<file path="config.mk">
export PLATFORM = ihp-sg13g2
export DESIGN_NAME = q2n_serial_dp
export DESIGN_NICKNAME = d
export VERILOG_FILES = /design/src/rtl/q2n_pkg.sv /design/src/rtl/q2n_alu_bit.sv /design/src/rtl/q2n_serial_dp.sv
export SDC_FILE = /design/constraint.sdc
export NUM_CORES = 1
export LEC_CHECK = 0
export BUFFER_PORTS_ARGS = -buffer_cell sg13g2_buf_2
export CORE_MARGIN = 25
export CORE_UTILIZATION = 56
export DETAILED_ROUTE_END_ITERATION = 7
export HOLD_SLACK_MARGIN = 0.05
export MAX_ROUTING_LAYER = Metal4
export PLACE_DENSITY = 0.83
export SYNTH_ARGS = -nofsm -noshare
export SYNTH_HDL_FRONTEND = slang
export SYNTH_SLANG_ARGS = --single-unit
</file>
<file path="constraint.sdc">
create_clock -name clk -period 1.65 [get_ports clk]
set_clock_uncertainty 0.05 [all_clocks]
set_input_delay 0.0825 -clock clk [delete_from_list [all_inputs] [get_ports clk]]
set_output_delay 0.0825 -clock clk [all_outputs]
set_load 0.03 [all_outputs]
</file>
<file path="src/rtl/q2n_pkg.sv">
// q2n_pkg: shared opcode values, FSM state encoding and opcode classification
// for the Q2-family serial datapath.
package q2n_pkg;

    localparam logic [2:0] OP_LDA = 3'b000;
    localparam logic [2:0] OP_ADD = 3'b001;
    localparam logic [2:0] OP_SUB = 3'b010;
    localparam logic [2:0] OP_AND = 3'b011;
    localparam logic [2:0] OP_NOR = 3'b100;
    localparam logic [2:0] OP_SHR = 3'b101;
    localparam logic [2:0] OP_LDX = 3'b110;
    localparam logic [2:0] OP_JMP = 3'b111;

    typedef enum logic [1:0] {
        ST_IDLE  = 2'd0,
        ST_SHIFT = 2'd1,
        ST_DONE  = 2'd2
    } state_t;

    // True for the ALU ops that walk through the bit-serial path.
    function automatic logic is_serial(input logic [2:0] opc);
        return (opc == OP_ADD) || (opc == OP_SUB) || (opc == OP_AND) || (opc == OP_NOR);
    endfunction

endpackage

</file>
<file path="src/rtl/q2n_alu_bit.sv">
// q2n_alu_bit: one-bit ADD/SUB/AND/NOR cell with a registered carry.
// The carry is preset on load (1 for SUB so that A+~B+1 forms A-B) and
// advances once per enabled clock. cout is the carry out of the current bit,
// which on the last bit is the architectural carry.
module q2n_alu_bit
    import q2n_pkg::*;
(
    input  logic       clk,
    input  logic       rst,
    input  logic       load,
    input  logic       cin_init,
    input  logic       en,
    input  logic [2:0] op,
    input  logic       a,
    input  logic       b,
    output logic       res,
    output logic       cout
);

    logic carry_q;
    logic b_eff;

    assign b_eff = b ^ (op == OP_SUB);
    assign cout  = (a & b_eff) | (a & carry_q) | (b_eff & carry_q);

    // Result bit for the selected operation.
    always_comb begin
        res = 1'b0;
        case (op)
            OP_ADD, OP_SUB: res = a ^ b_eff ^ carry_q;
            OP_AND:         res = a & b;
            OP_NOR:         res = ~(a | b);
            default:        res = 1'b0;
        endcase
    end

    // Carry register: preset on accept, ripple forward one bit per shift.
    always_ff @(posedge clk or negedge rst) begin
        if (!rst) begin
            carry_q <= 1'b0;
        end else if (load) begin
            carry_q <= cin_init;
        end else if (en) begin
            carry_q <= cout;
        end
    end

endmodule

</file>
<file path="src/rtl/q2n_serial_dp.sv">
// q2n_serial_dp: Q2-family datapath with accumulator A, index X, program
// counter P and flag F, sequenced by an IDLE/SHIFT/DONE FSM.
// Build option: define Q2N_PARALLEL_ALU_EN to evaluate ADD/SUB/AND/NOR in one
// cycle with a full-width adder; undefined builds use the bit-serial cell.
//
// Handshake: start/op/din are sampled on a rising edge only while busy=0
// (state IDLE); that edge is the accept edge and busy rises right after it.
// busy stays high until the DONE cycle ends; done is high for exactly that
// one cycle, during which a_out/x_out/p_out/f_out hold the final result.
// start seen while busy=1 is dropped, not queued.
module q2n_serial_dp
    import q2n_pkg::*;
#(
    parameter int WIDTH = 12
) (
    input  logic             clk,
    input  logic             rst,
    input  logic             start,
    input  logic [2:0]       op,
    input  logic [WIDTH-1:0] din,
    input  logic             dep,
    input  logic             incp,
    input  logic [WIDTH-1:0] sw,
    output logic             busy,
    output logic             done,
    output logic [WIDTH-1:0] a_out,
    output logic [WIDTH-1:0] x_out,
    output logic [WIDTH-1:0] p_out,
    output logic             f_out,
    output logic [1:0]       fsm_state
);

    state_t           state_q, state_d;
    logic [WIDTH-1:0] a_q, x_q, p_q;
    logic             f_q;
    logic             accept;

    assign accept    = (state_q == ST_IDLE) && start;
    assign busy      = (state_q != ST_IDLE);
    assign done      = (state_q == ST_DONE);
    assign a_out     = a_q;
    assign x_out     = x_q;
    assign p_out     = p_q;
    assign f_out     = f_q;
    assign fsm_state = state_q;

`ifdef Q2N_PARALLEL_ALU_EN
    logic             sub_sel;
    logic [WIDTH:0]   sum;

    // A + din, or A + ~din + 1 for SUB; bit WIDTH is the carry out.
    assign sub_sel = (op == OP_SUB);
    assign sum     = {1'b0, a_q} + {1'b0, din ^ {WIDTH{sub_sel}}} + {{WIDTH{1'b0}}, sub_sel};
`else
    localparam int CW = (WIDTH > 1) ? $clog2(WIDTH) : 1;

    logic [WIDTH-1:0] b_q;
    logic [CW-1:0]    cnt_q;
    logic [2:0]       op_q;
    logic             res_bit;
    logic             cout_bit;

    q2n_alu_bit u_alu_bit (
        .clk      (clk),
        .rst      (rst),
        .load     (accept && is_serial(op)),
        .cin_init (op == OP_SUB),
        .en       (state_q == ST_SHIFT),
        .op       (op_q),
        .a        (a_q[0]),
        .b        (b_q[0]),
        .res      (res_bit),
        .cout     (cout_bit)
    );
`endif

    // FSM state register.
    always_ff @(posedge clk or negedge rst) begin
        if (!rst) begin
            state_q <= ST_IDLE;
        end else begin
            state_q <= state_d;
        end
    end

    // Next-state logic: serial ops detour through SHIFT, everything else goes straight to DONE.
    always_comb begin
        state_d = state_q;
        case (state_q)
            ST_IDLE: begin
                if (start) begin
`ifdef Q2N_PARALLEL_ALU_EN
                    state_d = ST_DONE;
`else
                    state_d = is_serial(op) ? ST_SHIFT : ST_DONE;
`endif
                end
            end
`ifndef Q2N_PARALLEL_ALU_EN
            ST_SHIFT: begin
                if (cnt_q == '0) begin
                    state_d = ST_DONE;
                end
            end
`endif
            ST_DONE: state_d = ST_IDLE;
            default: state_d = ST_IDLE;
        endcase
    end

    // Architectural registers: op execution on accept, serial shifting, panel functions while idle.
    always_ff @(posedge clk or negedge rst) begin
        if (!rst) begin
            a_q <= '0;
            x_q <= '0;
            p_q <= '0;
            f_q <= 1'b0;
`ifndef Q2N_PARALLEL_ALU_EN
            b_q   <= '0;
            cnt_q <= '0;
            op_q  <= OP_LDA;
`endif
        end else begin
            case (state_q)
                ST_IDLE: begin
                    if (start) begin
                        case (op)
                            OP_LDA: a_q <= din;
                            OP_SHR: begin
                                a_q <= {f_q, a_q[WIDTH-1:1]};
                                f_q <= a_q[0];
                            end
                            OP_LDX: x_q <= din;
                            OP_JMP: p_q <= din;
`ifdef Q2N_PARALLEL_ALU_EN
                            OP_ADD, OP_SUB: begin
                                a_q <= sum[WIDTH-1:0];
                                f_q <= sum[WIDTH];
                            end
                            OP_AND: a_q <= a_q & din;
                            default: a_q <= ~(a_q | din);
`else
                            default: begin
                                b_q   <= din;
                                op_q  <= op;
                                cnt_q <= CW'(WIDTH - 1);
                            end
`endif
                        endcase
                    end else if (dep) begin
                        a_q <= sw;
                    end else if (incp) begin
                        p_q <= p_q + WIDTH'(1);
                    end
                end
`ifndef Q2N_PARALLEL_ALU_EN
                ST_SHIFT: begin
                    a_q <= {res_bit, a_q[WIDTH-1:1]};
                    b_q <= {1'b0, b_q[WIDTH-1:1]};
                    if (cnt_q == '0) begin
                        if ((op_q == OP_ADD) || (op_q == OP_SUB)) begin
                            f_q <= cout_bit;
                        end
                    end else begin
                        cnt_q <= cnt_q - CW'(1);
                    end
                end
`endif
                default: begin
                end
            endcase
        end
    end

endmodule

</file>
==> key figures, run 1 <==
GRT
  • Overflow after GRT: 0
  • Largest net degree at the start of global routing: 17
  • Initial antenna violation count: 0
  • Gr usage total: roughly 11%
  • First-pass GRT wire length: 21.49 mm
  • Vias in the first global route: 3093

Die
  • Die area: around 0.024 mm2
  • Site row count: 27
  • Die width: roughly 150 um
  • Ports: 73
  • Chip height: approximately 150 um
  • CORE AREA: between 0.01 and 0.015 mm2
  • Initial Utilization: 57.87%
  • # Taps: 0

Routing
  • Max Used Layer: Metal4
  • Metal3 wire length: just under 6 mm
  • Post-detailed-route DRC marker count: 0
  • Vias: 3104
  • Wl on Metal2: slightly above 7 mm
  • Wire per inst: between 20 and 30 um
  • 1st-iter DRT viols: roughly 290
  • DR vias/cell: ~6.5
  • DR WL Metal4: a little under 700 um
  • First-pass DRT Iterations: 4
  • Final WL: approximately 14 mm
  • ANT nets after route: 0

Critical path
  • CP max stage delay: 0.37 ns
  • Worst Setup Path Type: primary input to flop
  • CP Max Fanout: 8
  • Worst Path Required: between 1.5 and 2 ns
  • Worst reg2reg path endpoint: a_out[8]$_DFFE_PN0P_
  • Worst path bufs/invs: 3
  • CP max-delay cell: dlygate4sd3_1
  • Critical path data arrival time: ~1.6 ns
  • Critical-path cell list: dlygate4sd3_1 > buf_2 > nand3b_1 > o21ai_1 > buf_1 > nand2_1 > o21ai_1 > mux2_1
  • Most frequent CP cell: o21ai_1
  • Worst Reg2Reg Path Length in Cells: 6
  • RR Startpoint: fsm_state[0]$_DFFE_PN0P_
  • CP Capture Type: flop
  • R2R Setup Slk: about 0.27 ns
  • CP delay by family, top: buffers and inverters
  • Startpoint Class: primary input

Run
  • Max-cap violations: 0

Synthesis
  • Syn. warnings: 1
  • Syn Nets: between 300 and 400
  • Top cells by area, synth: dfrbpq_1 (47%), mux2_1 (14%), o21ai_1 (5.8%), a21oi_1 (3.1%), nand2_1 (2.7%)
  • Seq/Total Area, Yosys: 47.20%
  • Cells after Synth: around 350
  • Ys flop type: dfrbpq_1
  • Dominant cell type by area after synthesis: dfrbpq_1
  • Mapped Area: approximately 0.006 mm2
  • Yosys reg bits: 59
  • Mean Syn Cell Area: between 15 and 20 um2
  • Synth top area share: around 47%
  • Number of distinct library cells after synthesis: 36

Place
  • Placed Area: 0.006715 mm2
  • GP Congestion: just under 0.7
  • DP Worst Slack: between 0.3 and 0.4 ns
  • HPWL Detailed: 10.43 mm
  • Number of port buffers: 72

Final layout
  • Layout cell share with drive strength beyond 1: a little over a fifth
  • Inserted Diodes: 0
  • Area delta synth->final: 22.90%
  • Fin util: around 71%
  • Final #Nets: 506
  • # fillers: slightly below 500
  • Design area: about 0.0075 mm2

Power and ir drop
  • Max VDD drop: ~0.006 V
  • Switching Share: 30.23%
  • Share of power burned in registers: a little under half
  • Sw Pwr: 1.926 mW
  • P_int: between 4 and 5 mW
  • Power density cells: between 800 and 900 mW/mm2
  • Leakage dissipation: 246.8 nW
  • Combinational power share: 34.9%
  • Clock power share: a little under a fifth

Timing
  • Fmax: 0.7119 GHz
  • Period utilization: between 80 and 90%
  • Final setup vio count: 0
  • Relative slew slack: slightly above 80%
  • Final WS setup: approximately 0.25 ns
  • Slew @ Worst Pin: roughly 0.45 ns
  • Slew Limit Fails: 0
  • Max-fanout violation count: 1
  • Min Clock Period, post-route: around 1.4 ns
  • Setup TNS: 0 ns
  • Endpoints failing hold: 0
  • RSZ-0062 raised after global routing: false

Clocking
  • Post-CTS sizing: 0
  • TritonCTS buffer count: 17
  • Worst-path clk slew: about 0.03 ns
  • CTS tree: done
  • Root Driver: buf_4
  • Bufs on Longest Clock Path: 2
  • Clock Sinks: just under 60
  • Worst skew pair latency: 0.33 ns
  • CTS H-Tree Depth: 4

Run status
  • Status: complete, but fails checks
  • Failing checks: max-fanout violations

Hold path
  • Min-delay src: sw[1]
  • Tightest Hold Check Type: primary input to flop
  • Hold Path Cell Cnt: 4
  • WHS Endpoint: a_out[1]$_DFFE_PN0P_
==> registers in the layout, summed over array words and instances (netlist names) <==
register / count
b_q: 12
x_out: 12
cnt_q: 4
f_out: 1
a_out: 12
op_q: 3
u_alu_bit.carry_q: 1
p_out: 12
fsm_state: 2
==> final cells by class <==
type | count | area [um2] | share of cell area (%)
Clock buffer | 17 | 391.9 | 5.207
Clock inverter | 5 | 27.22 | 0.3616
Inverter | 15 | 81.65 | 1.085
Multi-Input combinational cell | 248 | 2818 | 37.44
Sequential cell | 59 | 2890 | 38.40
Timing Repair Buffer | 133 | 1317 | 17.50
==> worst max-delay path by stage <==
| stage | endpoint | slack, ns | start | cells past startpoint |
|---|---|---|---|---|
| floorplan | p_out[6]$_DFFE_PN0P_ | 0.38 | fsm_state[0]$_DFFE_PN0P_ | 7 |
| CTS | a_out[3]$_DFFE_PN0P_ | 0.27 | op[1] | 8 |
| finish | a_out[3]$_DFFE_PN0P_ | 0.25 | op[1] | 8 |
| global route | a_out[3]$_DFFE_PN0P_ | 0.12 | op[1] | 8 |
| detailed placement | a_out[3]$_DFFE_PN0P_ | 0.31 | op[0] | 7 |
| global placement | p_out[3]$_DFFE_PN0P_ | 0.36 | fsm_state[1]$_DFFE_PN0P_ | 6 |
==> timing repair <==
action / CTS / global route
hold buffers: 24 / 0
setup buffers: 0 / 0
endpoints found under the hold margin: 52 / 0
==> worst reg2reg max path, stage by stage, from the launching register on <==
cell and delay (ns):
dfrbpq_1 0.23, buf_1 0.15, nor2b_1 0.28, buf_1 0.21, nor3_1 0.07, a221oi_1 0.13, mux2_1 0.13
==> cells in the mapped netlist, types with 4 or more instances <==
| library cell | instances |
|---|---|
| dfrbpq_1 | 59 |
| and2_1 | 13 |
| nor3_1 | 8 |
| or4_1 | 4 |
| inv_1 | 15 |
| a22oi_1 | 8 |
| o21ai_1 | 39 |
| a221oi_1 | 8 |
| nand3_1 | 15 |
| nand2b_1 | 5 |
| a21o_1 | 6 |
| nor2_1 | 12 |
| nand2_1 | 23 |
| nor2b_1 | 11 |
| buf_1 | 14 |
| nand4_1 | 4 |
| mux2_1 | 46 |
| nand3b_1 | 4 |
| a21oi_1 | 21 |
==> per-stage QoR <==
step	power (mW)	cells	hold WS [ns]
global route	6.714	477	0.05223
CTS	6.395	477	0.05541
global placement	5.089	431	0.2256
floorplan	4.594	347	0.1295
finish	6.371	477	0.06142
detailed placement	5.181	431	0.2436
==> placed cells by master (no fill, tap or decap), types with 3 or more instances in the layout <==
cell           instances
buf_2                 74
dfrbpq_1              59
mux2_1                46
o21ai_1               39
buf_1                 35
dlygate4sd3_1         24
nand2_1               23
a21oi_1               21
inv_1                 20
buf_8                 16
nand3_1               15
and2_1                13
nor2_1                12
nor2b_1               11
nor3_1                 8
a22oi_1                8
a221oi_1               8
a21o_1                 6
nand2b_1               5
nand4_1                4
nand3b_1               4
or4_1                  4
xnor2_1                3
nor4_1                 3
==> power groups by stage <==
stage	Sequential [mW]	Clock [mW]	Combinational, mW
after floorplan	3.25	0	1.35
after global placement	2.99	0	2.10
after detailed placement	3.01	0	2.17
after CTS	2.99	1.17	2.23
after global routing	3.05	1.24	2.42
final	2.99	1.16	2.22
==> logic make-up (layout without fill, tap and decap cells) <==
kind of cell	after synthesis	count (layout)	synth area share [%]
AND/OR/NAND/NOR	114	114	17.33
AO/OA/AOI/OAI	83	83	13.68
flip-flops	59	59	47.20
multiplexers	48	48	14.28
buffers and inverters	40	170	6.786
XOR/XNOR	3	3	0.7111
==> metal layers <==
| metal | up-vias | track usage, % |
|---|---|---|
| Metal4 | 0 | 0.07657 |
| Metal2 | 1440 | 21.17 |
| Metal1 | 1535 | - |
| Metal3 | 129 | 11.97 |
| Metal5 | - | - |
No activity file was read; power rests on OpenSTA's default activity.
==> run 2: changes to the inputs <==
HOLD_SLACK_MARGIN = 0.15   (was 0.05)
clock period = 1.5 ns   (was 1.65 ns; I/O delays follow)
==> run 2 against run 1 <==
Power up 11%. The flow still finishes with violations (max-fanout violations). Critical path type unchanged. Largest power group unchanged. Design area up 2.5%. Sequential power up 10%. Critical endpoint is now p_out[9]$_DFFE_PN0P_. First-iteration DRC count up 13%. Flip-flop and latch count unchanged. Clock-buffer cell count unchanged.
==> key figures, run 2 (same netlist as run 1, synthesis figures left out) <==
Run status
  • Status: complete, but fails checks
  • Failing checks: max-fanout violations

Timing
  • RSZ-0062 raised after global routing: false
  • Slew Limit Fails: 0 (unchanged)
  • Setup TNS: 0 ns (unchanged)
  • Relative slew slack: 89.88% (+7.9 points)
  • Endpoints failing hold: 0 (unchanged)
  • Fmax: 0.7032 GHz
  • Final setup vio count: 0 (unchanged)
  • Min Clock Period, post-route: around 1.4 ns
  • Final WS setup: 0.07799 ns (-0.1673 ns)
  • Max-fanout violation count: 1 (unchanged)
  • Slew @ Worst Pin: 0.2537 ns (-0.1979 ns)
  • Period utilization: about 95%
  • Final hold slack: 0.1816 ns (+0.1202 ns)

Critical path
  • Startpoint Class: primary input
  • CP max-delay cell: dlygate4sd3_1
  • Critical-path cell list: dlygate4sd3_1 > buf_2 > nand4_1 > o21ai_1 > nand2_2 > dlygate4sd3_1 > a22oi_1 > nand3_1
  • Worst Path Required: 1.65 ns (-0.16 ns)
  • CP Max Fanout: 8 (unchanged)
  • Critical path data arrival time: 1.58 ns (about the same)
  • CP max stage delay: 0.43 ns (+0.06 ns)
  • Most frequent CP cell: dlygate4sd3_1
  • Worst Setup Path Type: primary input to flop
  • CP Capture Type: flop
  • RR Startpoint: fsm_state[1]$_DFFE_PN0P_
  • Crit. Startpoint: op[2]
  • Worst Reg2Reg Path Length in Cells: 6 (unchanged)

Routing
  • ANT nets after route: 0 (unchanged)
  • DR vias/cell: 6.384 (-1.9%)
  • First-pass DRT Iterations: 4 (unchanged)
  • Vias: 3141 (+1.2%)
  • 1st-iter DRT viols: 323 (+13%)
  • Final WL: 13.84 mm (+0.46%)
  • Post-detailed-route DRC marker count: 0 (unchanged)
  • Wire per inst: 28.13 um (-2.6%)

Final layout
  • Inserted Diodes: 0 (unchanged)
  • Multi-input combinational cell area: 0.002818 mm2 (unchanged)
  • Fin cells: 492 (+3.1%)
  • Most frequent cells in the layout: buf_2 (75), dfrbpq_1 (59), mux2_1 (46)
  • # fillers: 456 (-6.9%)
  • Design area: 0.007717 mm2 (+2.5%)
  • Register area: 0.002890 mm2 (unchanged)
  • Final #Nets: 521 (+3.0%)
  • Commonest non-fill, non-tap cell in the layout: buf_2
  • Fin util: 72.93% (+1.8 points)
  • Area delta synth->final: 26.01%
  • Layout cell share with drive strength beyond 1: 20.93% (-0.24 points)

GRT
  • Initial antenna violation count: 0 (unchanged)
  • First-pass GRT wire length: 21.42 mm (-0.34%)
  • Largest net degree at the start of global routing: 17 (unchanged)
  • Metal4 Use GR: 0.09571% (+0.019 points)
  • Gr usage total: 11.19% (+0.035 points)
  • Vias in the first global route: 3180 (+2.8%)
  • Overflow after GRT: 0 (unchanged)
  • Most used routing layer: Metal2
  • Metal2 Use GR: 21.67% (+0.50 points)
  • Global routing usage on Metal3: 11.66% (-0.31 points)

Clocking
  • Root Driver: buf_4
  • Clock Sinks: 59 (unchanged)
  • TritonCTS buffer count: 17 (unchanged)
  • Worst skew pair latency: 0.33 ns (about the same)
  • CTS H-Tree Depth: 4 (unchanged)
  • Bufs on Longest Clock Path: 2 (unchanged)
  • Worst-path clk slew: 0.03 ns (about the same)
  • CTS tree: done
  • Post-CTS sizing: 0 (unchanged)

Place
  • Placed Area: 0.006753 mm2 (+0.57%)
  • GP Congestion: 0.6791 (+0.83%)
  • Number of port buffers: 72 (unchanged)
  • DP Worst Slack: 0.1454 ns (-0.1660 ns)
  • HPWL Detailed: 10.51 mm (+0.72%)
  • DP Cell Count: 436 (+1.2%)

Hold path
  • Tightest Hold Check Type: primary input to flop
  • Min-delay src: incp
  • Hold Path Cell Cnt: 6 (+2)

Power and ir drop
  • Leakage dissipation: 242.7 nW (-1.7%)
  • Max VDD drop: 0.007968 V (+32%)
  • Power density cells: 914.5 mW/mm2 (+8.0%)
  • Total chip power: 7.057 mW (+11%)

Die
  • CORE AREA: 0.01058 mm2 (unchanged)
  • Chip height: 154.6 um (unchanged)
  • # Taps: 0 (unchanged)
  • Die area: 0.02389 mm2 (unchanged)
  • Site row count: 27 (unchanged)
  • Initial Utilization: 57.87% (unchanged)
  • Ports: 73 (unchanged)
  • Die width: 154.6 um (unchanged)

Run
  • Max-cap violations: 0 (unchanged)
## run 2: cell count changes in the layout (fill, tap and decap cells not counted), sizes merged
cell         change
buf              +7
dlygate4sd3      +8
## run 2: critical path, delay by kind of cell
kind,cells,cell delay (ns)
compound gates,2,0.20
buf+inv,3,0.89
simple gates,3,0.40
## run 2: repair_timing
action / CTS / global route
setup endpoints to repair: 0 / 1
setup buffers: 0 / 2
endpoints found under the hold margin: 73 / 0
hold buffers: 32 / 0
## run 2: layout make-up
class	count	share of cell area, %
sequential	59	37.46
multi-input combinational	248	36.52
timing repair buffer	148	19.54
clock buffer	17	5.079
inverter	15	1.058
clock inverter	5	0.3527
## run 2: worst paths after layout
kind | end | slack [ns]
setup / recovery | p_out[9]$_DFFE_PN0P_ | 0.08
hold / removal | p_out[10]$_DFFE_PN0P_ | 0.18
setup reg to reg | b_q[4]$_DFFE_PN0P_ | 0.13
hold reg to reg | x_out[8]$_DFFE_PN0P_ | 0.24
max in group asynchronous | p_out[6]$_DFFE_PN0P_ | 0.62
min in group asynchronous | a_out[8]$_DFFE_PN0P_ | 0.28
## run 2: where the power goes
| group | switching, mW | total (mW) | internal [mW] |
|---|---|---|---|
| clock | 0.451 | 1.26 | 0.812 |
| combinational | 1.35 | 2.49 | 1.15 |
| sequential | 0.330 | 3.30 | 2.97 |
| total | 2.13 | 7.06 | 4.93 |
## run 2: per-layer routing
metal / routed length [um] / up-vias
Metal1: - / 1574
Metal4: 553 / 0
Metal5: 0 / -
Metal3: 5839 / 112
Metal2: 7448 / 1455
==> run 3: changes to the inputs <==
PLACE_DENSITY = 0.81   (was 0.83)
==> run 3 against run 2 <==
The run still ends with max-fanout violations unresolved. Worst hold slack got worse by 0.033 ns. Power down 0.18%. Routed wire length barely moved. Die area stayed put. Critical path depth grew 1. Clock-buffer cell count unchanged. Global-route usage rose by 0.070 points. Sequential power barely moved. Via count is 1.2% higher. Register-to-register slack lost 0.06 ns. Design area stayed put. Largest cell class unchanged. Highest routed layer unchanged.
==> key figures, run 3 (same netlist as run 1, synthesis figures left out) <==
Power and ir drop
  • Combinational power share: 34.9% (-0.4 points)
  • Power density cells: 912.9 mW/mm2 (-0.18%)
  • Share of power burned in registers: 46.9% (about the same)
  • Switching Share: 30.22% (+0.092 points)
  • Total chip power: 7.045 mW (-0.18%)
  • Max VDD drop: 0.01361 V (+71%)
  • Leakage dissipation: 241.5 nW (-0.49%)
  • P_int: 4.916 mW (-0.31%)
  • Sw Pwr: 2.129 mW (+0.13%)
  • Clock power share: 18.2% (+0.3 points)

GRT
  • First-pass GRT wire length: 21.84 mm (+1.9%)
  • Largest net degree at the start of global routing: 17 (unchanged)
  • Vias in the first global route: 3154 (-0.82%)
  • Overflow after GRT: 0 (unchanged)
  • Gr usage total: 11.26% (+0.070 points)
  • Initial antenna violation count: 0 (unchanged)

Die
  • Ports: 73 (unchanged)
  • Die width: 154.6 um (unchanged)
  • Chip height: 154.6 um (unchanged)
  • Die area: 0.02389 mm2 (unchanged)
  • Site row count: 27 (unchanged)
  • # Taps: 0 (unchanged)
  • Initial Utilization: 57.87% (unchanged)
  • CORE AREA: 0.01058 mm2 (unchanged)

Clocking
  • Bufs on Longest Clock Path: 2 (unchanged)
  • TritonCTS buffer count: 17 (unchanged)
  • Clock Sinks: 59 (unchanged)
  • CTS tree: done
  • Worst-path clk slew: 0.03 ns (about the same)
  • Worst skew pair latency: 0.33 ns (about the same)
  • Root Driver: buf_4
  • Setup Fix Bufs, Post-CTS: 0 (unchanged)
  • CTS H-Tree Depth: 4 (unchanged)

Run status
  • Failing checks: max-fanout violations
  • Status: complete, but fails checks

Critical path
  • R2R Setup Slk: 0.07 ns (-0.06 ns)
  • Critical path data arrival time: 1.65 ns (+0.07 ns)
  • Worst reg2reg path endpoint: p_out[11]$_DFFE_PN0P_
  • CP Capture Type: flop
  • CP Max Fanout: 8 (unchanged)
  • Worst Reg2Reg Path Length in Cells: 6 (unchanged)
  • Worst Setup Path Type: primary input to flop
  • RR Startpoint: fsm_state[1]$_DFFE_PN0P_
  • Worst Path Required: 1.66 ns (about the same)
  • Crit. Startpoint: incp
  • Startpoint Class: primary input

Place
  • HPWL Detailed: 10.30 mm (-2.0%)
  • GP Congestion: 0.6582 (-3.1%)
  • DP Cell Count: 430 (-1.4%)
  • Number of port buffers: 72 (unchanged)

Final layout
  • Fin util: 72.93% (unchanged)
  • Fin cells: 486 (-1.2%)
  • Area delta synth->final: 26.01% (unchanged)
  • Most frequent cells in the layout: buf_2 (80), dfrbpq_1 (59), mux2_1 (46)
  • Final #Nets: 515 (-1.2%)
  • Inserted Diodes: 0 (unchanged)
  • # fillers: 465 (+2.0%)
  • Layout cell share with drive strength beyond 1: 22.43% (+1.5 points)
  • Multi-input combinational cell area: 0.002825 mm2 (+0.26%)
  • Register area: 0.002890 mm2 (unchanged)
  • Commonest non-fill, non-tap cell in the layout: buf_2

Hold path
  • WHS Endpoint: a_out[11]$_DFFE_PN0P_
  • Hold Path Cell Cnt: 4 (-2)
  • Tightest Hold Check Type: primary input to flop
  • Min-delay src: dep

Timing
  • Fmax: 0.6734 GHz (-4.2%)
  • Final setup vio count: 0 (unchanged)
  • Endpoints failing hold: 0 (unchanged)
  • Max-fanout violation count: 1 (unchanged)
  • Min Clock Period, post-route: 1.485 ns (+0.06290 ns)
  • Slew @ Worst Pin: 0.3080 ns (+0.05427 ns)
  • Period utilization: 98.99% (+4.2 points)
  • Slew Limit Fails: 0 (unchanged)
  • Setup TNS: 0 ns (unchanged)
  • Relative slew slack: 87.72% (-2.2 points)

Routing
  • First-pass DRT Iterations: 5 (+1)
  • Vias: 3179 (+1.2%)
  • Post-detailed-route DRC marker count: 0 (unchanged)
  • 1st-iter DRT viols: 386 (+20%)
  • Final WL: 13.83 mm (about the same)
  • ANT nets after route: 0 (unchanged)
  • Wire per inst: 28.47 um (+1.2%)
  • DR vias/cell: 6.541 (+2.5%)

Run
  • Max-cap violations: 0 (unchanged)
-- run 3: cell types whose count changed in the layout (fill, tap and decap cells not counted) --
cell           previous run  this run
buf_1                    40        27
buf_2                    75        80
buf_4                     2         1
buf_8                    16        17
dlygate4sd3_1            32        34
nor3_1                    8         7
nor3_2                    0         1
-- run 3: power by group through the flow --
stage / sequential (mW) / clock, mW / combinational [mW]
2_1_floorplan: 3.57 / 0 / 1.48
3_3_place_gp: 3.30 / 0 / 2.33
3_5_place_dp: 3.32 / 0 / 2.40
4_1_cts: 3.31 / 1.29 / 2.47
5_1_grt: 3.37 / 1.37 / 2.68
6_report: 3.30 / 1.28 / 2.46
-- run 3: per-layer routing --
layer	part of all wire [%]	wire (um)	track usage [%]	vias up
Metal5	0	0	-	-
Metal2	54	7475	21.88	1476
Metal3	41	5722	11.75	142
Metal4	4.6	635	0	0
Metal1	-	-	-	1561
-- run 3: cell type report --
cell class                 count  area share [%]
multi-input combinational    248           36.61
clock buffer                  17           5.079
sequential                    59           37.46
clock inverter                 5          0.3527
timing repair buffer         142           19.45
inverter                      15           1.058
-- run 3: worst max-delay path by stage --
stage / to
finish: p_out[5]$_DFFE_PN0P_
global route: p_out[5]$_DFFE_PN0P_
CTS: p_out[11]$_DFFE_PN0P_
detailed placement: p_out[11]$_DFFE_PN0P_
global placement: p_out[11]$_DFFE_PN0P_
floorplan: p_out[6]$_DFFE_PN0P_
-- run 3: repair_timing --
action,in CTS,in global routing
hold buffers,34,0
setup endpoints to repair,0,7
endpoints found under the hold margin,71,0
resized for setup,0,3
-- run 3: critical path: stages --
cell           delay [ns]
dlygate4sd3_1        0.35
buf_2                0.07
nand2b_1             0.06
dlygate4sd3_1        0.39
o21ai_1              0.15
nand2_2              0.16
buf_2                0.16
or4_1                0.20
nand3_1              0.05
-- run 3: stage by stage --
step	hold slack (ns)	setup slack [ns]	cell area (um2)
floorplan	0.1220	0.2253	6124
global placement	0.2246	0.2318	6731
detailed placement	0.2262	0.2023	6731
CTS	0.1557	0.01814	7706
global route	0.1953	-0.005405	7717
finish	0.1485	0.01510	7717
